==> src/rtl/harvard_fetch_pkg.sv <==
// Shared types and default constants for the Harvard CPU instruction-fetch front end.
// Optional statistics counters are enabled by defining FETCH_STATS_EN.
package harvard_fetch_pkg;

  typedef enum logic [1:0] {
    IDLE  = 2'd0,
    WAIT  = 2'd1,
    DRAIN = 2'd2
  } fetch_state_e;

  localparam int          DEF_DATA_W   = 32;
  localparam int          DEF_ADDR_W   = 32;
  localparam int          DEF_DEPTH    = 4;
  localparam logic [31:0] DEF_RESET_PC = 32'd0;
  localparam int          DEF_PC_STEP  = 1;

  // Saturating 32-bit accumulate used by the statistics counters.
  function automatic logic [31:0] sat_add32(input logic [31:0] a, input logic [31:0] b);
    logic [32:0] sum;
    sum = {1'b0, a} + {1'b0, b};
    return sum[32] ? '1 : sum[31:0];
  endfunction

endpackage

==> src/rtl/fetch_fifo.sv <==
// Synchronous first-word-visible FIFO holding {instruction, pc} pairs for the fetch unit.
// Flush empties it in one cycle; push when full and pop when empty are ignored.
module fetch_fifo #(
  parameter int WIDTH = 64,
  parameter int DEPTH = 4
) (
  input  logic                     clk,
  input  logic                     rst,
  input  logic                     push,
  input  logic                     pop,
  input  logic                     flush,
  input  logic [WIDTH-1:0]         wdata,
  output logic [WIDTH-1:0]         rdata,
  output logic                     valid,
  output logic [$clog2(DEPTH):0]   count
);

  localparam int PW = $clog2(DEPTH);
  localparam int CW = PW + 1;
  localparam logic [CW-1:0] DEPTH_C = CW'(DEPTH);

  logic [WIDTH-1:0] mem [DEPTH];
  logic [PW-1:0]    wr_ptr;
  logic [PW-1:0]    rd_ptr;
  logic             do_push;
  logic             do_pop;

  assign do_push = push && (count != DEPTH_C);
  assign do_pop  = pop && (count != '0);
  assign valid   = (count != '0);
  assign rdata   = mem[rd_ptr];

  // NOTE: sequential state uses non-blocking assignments only, so every flop
  // samples pre-edge values regardless of block ordering.
  always_ff @(posedge clk) begin
    if (rst || flush) begin
      wr_ptr <= '0;
      rd_ptr <= '0;
      count  <= '0;
    end else begin
      if (do_push) wr_ptr <= wr_ptr + PW'(1);
      if (do_pop)  rd_ptr <= rd_ptr + PW'(1);
      case ({do_push, do_pop})
        2'b10:   count <= count + CW'(1);
        2'b01:   count <= count - CW'(1);
        default: count <= count;
      endcase
    end
  end

  // NOTE: the storage array has no reset; entries are only observable once
  // count says they were written, so clearing them would buy nothing.
  always_ff @(posedge clk) begin
    if (do_push && !flush) mem[wr_ptr] <= wdata;
  end

endmodule

==> src/rtl/harvard_fetch_unit.sv <==
// Instruction-fetch front end: owns the fetch PC, runs the imem req/ack handshake and
// buffers words in a prefetch queue. Define FETCH_STATS_EN to add fetch/discard counters.
module harvard_fetch_unit
  import harvard_fetch_pkg::*;
#(
  parameter int                DATA_W   = DEF_DATA_W,
  parameter int                ADDR_W   = DEF_ADDR_W,
  parameter int                DEPTH    = DEF_DEPTH,
  parameter logic [ADDR_W-1:0] RESET_PC = ADDR_W'(DEF_RESET_PC),
  parameter int                PC_STEP  = DEF_PC_STEP
) (
  input  logic                     clk,
  input  logic                     rst,
  input  logic                     fetch_en,
  output logic                     imem_req,
  output logic [ADDR_W-1:0]        imem_addr,
  input  logic                     imem_ack,
  input  logic [DATA_W-1:0]        imem_rdata,
  output logic                     ir_valid,
  output logic [DATA_W-1:0]        ir_data,
  output logic [ADDR_W-1:0]        ir_pc,
  input  logic                     ir_ready,
  input  logic                     redirect,
  input  logic [ADDR_W-1:0]        redirect_pc,
`ifdef FETCH_STATS_EN
  output logic [31:0]              stat_fetched,
  output logic [31:0]              stat_discarded,
`endif
  output logic [$clog2(DEPTH):0]   q_count
);

  localparam int CW = $clog2(DEPTH) + 1;
  localparam logic [CW-1:0]     DEPTH_C = CW'(DEPTH);
  localparam logic [ADDR_W-1:0] STEP_C  = ADDR_W'(PC_STEP);

  fetch_state_e      state_q, state_d;
  logic [ADDR_W-1:0] fetch_pc_q, fetch_pc_d;
  logic [ADDR_W-1:0] addr_d;
  logic              push;
  logic              pop;
  logic [CW-1:0]     q_after;

  // Redirect outranks everything: it blocks the push and the pop of the same cycle.
  assign push     = (state_q == WAIT) && imem_ack && !redirect;
  assign pop      = ir_valid && ir_ready && !redirect;
  assign q_after  = q_count + CW'(push) - CW'(pop);
  assign imem_req = (state_q != IDLE);

  // NOTE: every output of this block gets a default first, so no path leaves
  // a variable unassigned and no latch is inferred.
  always_comb begin
    state_d    = state_q;
    fetch_pc_d = fetch_pc_q;
    addr_d     = imem_addr;
    if (redirect) fetch_pc_d = redirect_pc;
    unique case (state_q)
      IDLE: begin
        if (fetch_en && !redirect && (q_count < DEPTH_C)) begin
          state_d = WAIT;
          addr_d  = fetch_pc_q;
        end
      end
      WAIT: begin
        if (redirect) begin
          state_d = imem_ack ? IDLE : DRAIN;
        end else if (imem_ack) begin
          fetch_pc_d = imem_addr + STEP_C;
          // Chain the next request only if the queue can still absorb it.
          if (fetch_en && (q_after < DEPTH_C)) addr_d = imem_addr + STEP_C;
          else                                 state_d = IDLE;
        end
      end
      DRAIN: begin
        if (imem_ack) state_d = IDLE;
      end
      default: state_d = IDLE;
    endcase
  end

  always_ff @(posedge clk) begin
    if (rst) begin
      state_q    <= IDLE;
      fetch_pc_q <= RESET_PC;
      imem_addr  <= RESET_PC;
    end else begin
      state_q    <= state_d;
      fetch_pc_q <= fetch_pc_d;
      imem_addr  <= addr_d;
    end
  end

  fetch_fifo #(
    .WIDTH (DATA_W + ADDR_W),
    .DEPTH (DEPTH)
  ) u_fifo (
    .clk   (clk),
    .rst   (rst),
    .push  (push),
    .pop   (pop),
    .flush (redirect),
    .wdata ({imem_rdata, imem_addr}),
    .rdata ({ir_data, ir_pc}),
    .valid (ir_valid),
    .count (q_count)
  );

`ifdef FETCH_STATS_EN
  logic drop_ack;
  assign drop_ack = imem_ack &&
                    ((state_q == DRAIN) || ((state_q == WAIT) && redirect));

  always_ff @(posedge clk) begin
    if (rst) begin
      stat_fetched   <= '0;
      stat_discarded <= '0;
    end else begin
      stat_fetched   <= sat_add32(stat_fetched, {31'd0, push});
      stat_discarded <= sat_add32(stat_discarded,
                                  {31'd0, drop_ack} + (redirect ? 32'(q_count) : 32'd0));
    end
  end
`endif

endmodule

==> config.mk <==
export PLATFORM = ihp-sg13g2
export DESIGN_NAME = harvard_fetch_unit
export DESIGN_NICKNAME = d
export VERILOG_FILES = /design/src/rtl/harvard_fetch_pkg.sv /design/src/rtl/fetch_fifo.sv /design/src/rtl/harvard_fetch_unit.sv
export SDC_FILE = /design/constraint.sdc
export NUM_CORES = 1
export LEC_CHECK = 0
export BUFFER_PORTS_ARGS = -buffer_cell sg13g2_buf_2
export CAP_MARGIN = 15
export CORE_MARGIN = 20
export CORE_UTILIZATION = 25
export CTS_CLUSTER_DIAMETER = 50
export DETAILED_ROUTE_END_ITERATION = 6
export HOLD_SLACK_MARGIN = 0.05
export PLACE_DENSITY_LB_ADDON = 0.1
export SETUP_SLACK_MARGIN = 0.3
export SLEW_MARGIN = 20
export SYNTH_ARGS = -nofsm -noshare
export SYNTH_HDL_FRONTEND = slang
export SYNTH_SLANG_ARGS = --single-unit
export TNS_END_PERCENT = 100
==> constraint.sdc <==
create_clock -name clk -period 2.2 [get_ports clk]
set_input_delay 0.44 -clock clk [delete_from_list [all_inputs] [get_ports clk]]
set_output_delay 0.44 -clock clk [all_outputs]
set_load 0.05 [all_outputs]
; Yosys cells after proc, flatten, opt, wreduce, memory -nomap -nowiden
; Memories as Yosys holds them, arrays and structs flattened. A register that Yosys moved wholly into a read port is not among the register bits.
; Cells that the tools add are included.
[word_totals]
reg_bits = 73
ram_bits = 256
in_bits = 70
out_inout_bits = 101
memories = 1
[memory_table]
columns = name, words, width, rd, rd_clocked_by_memory_dff, wr, line
row1 = u_fifo.mem, 4, 64, 1, 1, 1, fetch_fifo.sv:22  ; logic [WIDTH-1:0] mem [DEPTH];
[op_classes]
addsub = 7
order_cmp = 2
eq_ne = 12
n_mux = 21
reduce_logical = 19
[ops]
columns = op, n
row1 = two-way mux 32 bit, 8
row2 = case mux 32 bit (2 select lines), 1
row3 = adder 32 x 1 -> 32 bit (second input constant), 1
row4 = two-way mux 2 bit, 8
row5 = logical AND 1 bit, 10
row6 = inequality test 3 bit (second input constant), 3
row7 = inequality test 2 bit (second input constant), 4
row8 = less-than comparator 3 bit (second input constant), 2
row9 = case mux 2 bit (3 select lines), 1
row10 = case mux 3 bit (2 select lines), 1
row11 = nonzero test 2 bit, 3
row12 = AND reduction 5 bit, 1
row13 = adder 2 x 1 -> 2 bit (second input constant), 2
row14 = equality test 2 x 1 -> 1 bit (second input constant), 2
row15 = equality test 2 bit (second input constant), 2
row16 = AND reduction 4 bit, 1
row17 = adder 3 x 1 -> 3 bit, 1
row18 = adder 3 x 1 -> 3 bit (second input constant), 1
row19 = nonzero test 3 bit, 1
row20 = subtractor 3 x 1 -> 3 bit, 1
row21 = subtractor 3 x 1 -> 3 bit (second input constant), 1
row22 = logical NOT 2 bit, 1
row23 = two-way mux 1 bit, 2
row24 = inequality test 2 x 1 -> 1 bit (second input constant), 1
row25 = other kinds (2), 2

; Logic depth before layout (Yosys ltp)
[depth]
ltp_word = 11
mapped_depth = 12
depth_no_buf = 6

; Modules after synthesis
; From an unflattened synthesis, not the netlist that was laid out.
[hier_totals]
cells_unflattened = 1275
area_unflattened_um2 = 30487.5
[modules_own_cells]
columns = mod, instances, cells_per_inst, area_each_um2, seq_area_each_um2
row1 = fetch_fifo, 1, 682, 22037.7, 12982.0
row2 = harvard_fetch_unit, 1, 593, 8449.8, 3233.3

; Worst setup path before layout
; No wires, ideal clock.
[synth_timing]
kind = reg2out
from = reg with a tool-made name
to = out ir_data[0]
t_arrival_ns = 1.197
slack_ns = 0.563
stages_incl_launch_ff = 4
path_cell_list = dfrbpq_1 -> buf_1 -> buf_1 -> mux4_1
[synth_rtl]
columns = element, line
row1 = "end, declared", harvard_fetch_unit.sv:20  ; output logic [DATA_W-1:0] ir_data,

==> flow_summary.html <==
<table>
<tr><th>Metric</th><th>Value</th></tr>
<tr><th colspan="2">Outcome</th></tr>
<tr><td>Status</td><td>complete, but fails checks</td></tr>
<tr><td>Violations in the final reports</td><td>max-fanout violations</td></tr>
<tr><th colspan="2">Yosys</th></tr>
<tr><td>Netlist area before placement</td><td>~0.03 sq mm</td></tr>
<tr><td>Number of warnings issued by yosys</td><td>1</td></tr>
<tr><td>Area share of the leading cell type in the synthesized netlist</td><td>55.21%</td></tr>
<tr><td>Average size of a mapped cell</td><td>between 20 and 25 sq um</td></tr>
<tr><td>Main flop type after synthesis</td><td>sg13g2_dfrbpq_1</td></tr>
<tr><td>Biggest area contributors in the synthesized netlist</td><td>sg13g2_dfrbpq_1, sg13g2_mux2_1, sg13g2_mux4_1</td></tr>
<tr><td>Library cell occupying the most area in the post-synthesis netlist</td><td>sg13g2_dfrbpq_1</td></tr>
<tr><td>Post-synth cell types</td><td>35</td></tr>
<tr><td>#FFs+latches synth</td><td>331</td></tr>
<tr><td>Sequential share of the synthesized area</td><td>55.21%</td></tr>
<tr><td>Post-Synthesis Cells</td><td>approximately 1,300</td></tr>
<tr><th colspan="2">STA</th></tr>
<tr><td>Hold Worst Slack</td><td>264.2 ps</td></tr>
<tr><td>Number of max-slew violations in the final report</td><td>0</td></tr>
<tr><td>Number of max-fanout violations in the final report</td><td>1</td></tr>
<tr><td>Worst path setup slack after routing</td><td>between 400 and 500 ps</td></tr>
<tr><td>Post-layout minimum cycle time</td><td>1769 ps</td></tr>
<tr><td>Relative max-transition margin</td><td>between 70% and 80%</td></tr>
<tr><td>Number of hold-slack violations in the final timing report</td><td>0</td></tr>
<tr><td>Tightest Pin Transition</td><td>between 500 and 600 ps</td></tr>
<tr><td>Layout Skew</td><td>10.49 ps</td></tr>
<tr><td>Final total negative setup slack</td><td>0 ps</td></tr>
<tr><td>Period utilization</td><td>80.41%</td></tr>
<tr><td>Fmax</td><td>565.3 MHz</td></tr>
<tr><td>Number of setup violations in the final report</td><td>0</td></tr>
<tr><td>Setup repair after global routing missed its margin</td><td>true</td></tr>
<tr><th colspan="2">Drt</th></tr>
<tr><td>Post-detailed-routing wire length</td><td>67,850 um</td></tr>
<tr><td>Total DRC errors in the routed layout</td><td>0</td></tr>
<tr><td>Routed wire length on Metal4</td><td>approximately 230 um</td></tr>
<tr><td>Vias per Instance</td><td>5.589</td></tr>
<tr><td>Initial DRC Count</td><td>370</td></tr>
<tr><td>Vias</td><td>roughly 11,000</td></tr>
<tr><td>Metal2 layer wirelength in the final routing</td><td>roughly 34,000 um</td></tr>
<tr><td>Count of nets left with antenna violations after detail routing</td><td>0</td></tr>
<tr><td>Routed wirelength normalized by instance count</td><td>34.23 um</td></tr>
<tr><td>Routed wire length on Metal3</td><td>between 30,000 and 40,000 um</td></tr>
<tr><td>First-pass iteration count of the detailed router</td><td>4</td></tr>
<tr><th colspan="2">Clock network</th></tr>
<tr><td>TritonCTS buffer count</td><td>slightly below 100</td></tr>
<tr><td>Clock transition at the register clock pins on the worst setup and hold paths after CTS</td><td>20 ps</td></tr>
<tr><td>Num Clock Sinks</td><td>between 300 and 400</td></tr>
<tr><td>Clock latency at the later pin of the worst-skew pair</td><td>around 340 ps</td></tr>
<tr><td>Buffer type at the clock tree root</td><td>sg13g2_buf_16</td></tr>
<tr><td>H-Tree Depth</td><td>4</td></tr>
<tr><td>Worst-case clock buffer depth</td><td>3</td></tr>
<tr><td>TritonCTS clock tree</td><td>done</td></tr>
<tr><th colspan="2">Placed design</th></tr>
<tr><td>DP HPWL</td><td>51,850 um</td></tr>
<tr><td>Post-DP Area</td><td>0.03320 sq mm</td></tr>
<tr><td>IO buf count</td><td>170</td></tr>
<tr><td>Placed cell count</td><td>1,805</td></tr>
<tr><td>Routability congestion estimate</td><td>0.5343</td></tr>
<tr><td>Place WS</td><td>214.5 ps</td></tr>
<tr><th colspan="2">GRT</th></tr>
<tr><td>Aggregate global-route resource usage</td><td>6.058%</td></tr>
<tr><td>First-pass GRT wire length</td><td>99,250 um</td></tr>
<tr><td>Global route overflow</td><td>0</td></tr>
<tr><td>Number of global-route vias before repair</td><td>12,410</td></tr>
<tr><td>Number of antenna violations at the first check in global routing</td><td>0</td></tr>
<tr><td>Pin count of the biggest net entering global routing</td><td>17</td></tr>
<tr><th colspan="2">Layout</th></tr>
<tr><td>Total Nets Final</td><td>1,977</td></tr>
<tr><td>Finished layout cell area</td><td>around 0.039 sq mm</td></tr>
<tr><td>Count of fill cells added during filler insertion</td><td>between 7,000 and 8,000</td></tr>
<tr><td>Commonest non-fill, non-tap cell in the layout</td><td>sg13g2_tiehi</td></tr>
<tr><td>Non-filler instance count after layout</td><td>1,982</td></tr>
<tr><td>Commonest non-fill, non-tap cells in the layout</td><td>sg13g2_tiehi, sg13g2_dfrbpq_1, sg13g2_mux2_1</td></tr>
<tr><td>Number of antenna diodes</td><td>0</td></tr>
<tr><td>Layout overhead on the synthesized area</td><td>33.81%</td></tr>
<tr><td>Layout cell share with drive strength beyond 1</td><td>19.63%</td></tr>
<tr><th colspan="2">Die</th></tr>
<tr><td>Effective utilization at floorplan</td><td>25.51%</td></tr>
<tr><td>Tapcell Cnt</td><td>0</td></tr>
<tr><td>Core outline area</td><td>0.1151 sq mm</td></tr>
<tr><td>Number of core rows</td><td>between 80 and 90</td></tr>
<tr><td>Chip Width</td><td>382.8 um</td></tr>
<tr><td>Total Die Area</td><td>roughly 0.15 sq mm</td></tr>
<tr><td>Die Height</td><td>382.8 um</td></tr>
<tr><td>I/O pin cnt</td><td>171</td></tr>
<tr><th colspan="2">Critical path</th></tr>
<tr><td>Cell repeated most along the worst path</td><td>sg13g2_buf_2</td></tr>
<tr><td>Maximum fanout encountered on the critical timing path</td><td>8</td></tr>
<tr><td>Worst Setup Path Type</td><td>flop to output port</td></tr>
<tr><td>Crit-path max cell delay</td><td>about 290 ps</td></tr>
<tr><td>Critical-path cell list</td><td>buf_8, buf_2, mux4_1, buf_2</td></tr>
<tr><td>Slowest-stage cell, CP</td><td>sg13g2_mux4_1</td></tr>
<tr><td>Critical path capture point type</td><td>output port</td></tr>
<tr><td>Worst Path Required</td><td>1760 ps</td></tr>
<tr><td>Data arrival time of the critical path</td><td>1330 ps</td></tr>
<tr><td>Crit path launch type</td><td>flop</td></tr>
<tr><th colspan="2">Run</th></tr>
<tr><td>Maxcap violations</td><td>0</td></tr>
<tr><th colspan="2">Power</th></tr>
<tr><td>Pwr Density</td><td>531.5 mW/mm^2</td></tr>
<tr><td>Static leakage</td><td>5022 nW</td></tr>
<tr><td>Worst VDD drop</td><td>~11,000 uV</td></tr>
<tr><th colspan="2">Hold path</th></tr>
<tr><td>Hold Path Class</td><td>input port to flop</td></tr>
</table>
logic make-up (layout without fill, tap and decap cells):
group | after synthesis | in the layout | synth area share [%]
DFF | 331 | 331 | 55.21
muxes | 310 | 310 | 23.50
and+or+nand+nor | 260 | 260 | 7.655
AOI/OAI and AO/OA | 182 | 182 | 6.296
buffers and inverters | 140 | 533 | 5.579
xor gates and xnor gates | 35 | 35 | 1.730
other | 1 | 331 | 0.02471
synthesized netlist by cell type (2+ instances only):
| cell type | instances |
|---|---|
| sg13g2_a21o_1 | 21 |
| sg13g2_a21oi_1 | 31 |
| sg13g2_a221oi_1 | 6 |
| sg13g2_a22oi_1 | 47 |
| sg13g2_and2_1 | 11 |
| sg13g2_and3_1 | 3 |
| sg13g2_buf_1 | 58 |
| sg13g2_buf_2 | 14 |
| sg13g2_buf_4 | 29 |
| sg13g2_buf_8 | 23 |
| sg13g2_dfrbpq_1 | 331 |
| sg13g2_inv_1 | 15 |
| sg13g2_mux2_1 | 246 |
| sg13g2_mux4_1 | 64 |
| sg13g2_nand2_1 | 51 |
| sg13g2_nand2b_1 | 20 |
| sg13g2_nand3_1 | 18 |
| sg13g2_nand3b_1 | 4 |
| sg13g2_nand4_1 | 12 |
| sg13g2_nor2_1 | 70 |
| sg13g2_nor2b_1 | 24 |
| sg13g2_nor3_1 | 22 |
| sg13g2_nor3_2 | 2 |
| sg13g2_nor4_1 | 6 |
| sg13g2_nor4_2 | 2 |
| sg13g2_o21ai_1 | 76 |
| sg13g2_or2_1 | 12 |
| sg13g2_xnor2_1 | 24 |
| sg13g2_xor2_1 | 11 |
routing by layer:
metal | vias to the layer above | GRT usage, % | share of wire [%]
Metal1 | 5930 | - | -
Metal2 | 5100 | 13.26 | 50
Metal3 | 48 | 11.12 | 50
Metal4 | 0 | 0 | 0.33
Metal5 | - | 0 | 0
final timing paths:
path,start,to,slack [ps],cells after the start
max reg2reg,imem_addr[0],imem_addr[15],480,6
max,flop,ir_data[15],430,4
min,imem_ack,state_q[1],260,2
min reg2reg,u_fifo.mem[3][29],u_fifo.mem[3][29],280,2
metrics by stage:
step	total power, mW	util, %
after floorplan	9.342	-
after global placement	9.706	28.84
after detailed placement	9.703	28.84
after CTS	21.02	34.07
after global routing	21.42	34.13
final	20.89	34.13
registers in the layout, indices dropped and copies added (netlist names), named ones only:
register and count:
u_fifo.count 3, imem_addr 32, u_fifo.mem 256, fetch_pc_q 32
u_fifo.rd_ptr 2, u_fifo.wr_ptr 2, state_q 2
area by class of cell:
| cell class | instances | area (sq um) | share of cell area (%) |
|---|---|---|---|
| tie | 331 | 2402 | 6.113 |
| inverter | 15 | 81.65 | 0.2078 |
| sequential | 331 | 16220 | 41.26 |
| clock buffer | 134 | 5686 | 14.47 |
| multi-input combinational | 787 | 11530 | 29.33 |
| timing repair buffer | 342 | 3079 | 7.835 |
| clock inverter | 42 | 306.6 | 0.7802 |
critical path: cells and delay by family, from the launching register on:
kind                   cells  cell delay [ps]
flip-flops                 1              200
buffers and inverters      3              500
multiplexers               1              290
power by group:
part	switching, mW	total (mW)	internal (mW)
Clock	2.94	11.3	8.31
Sequential	0.0828	8.53	8.45
Combinational	0.673	1.10	0.422
timing repair:
| action | 4_1_cts | 5_1_grt |
|---|---|---|
| setup buffers | 0 | 1 |
| setup endpoints to repair | 42 | 55 |
| hold buffers | 0 | 0 |
| pin swaps | 0 | 1 |
| resized for setup | 10 | 10 |
Power figures use the tool's default switching activity.
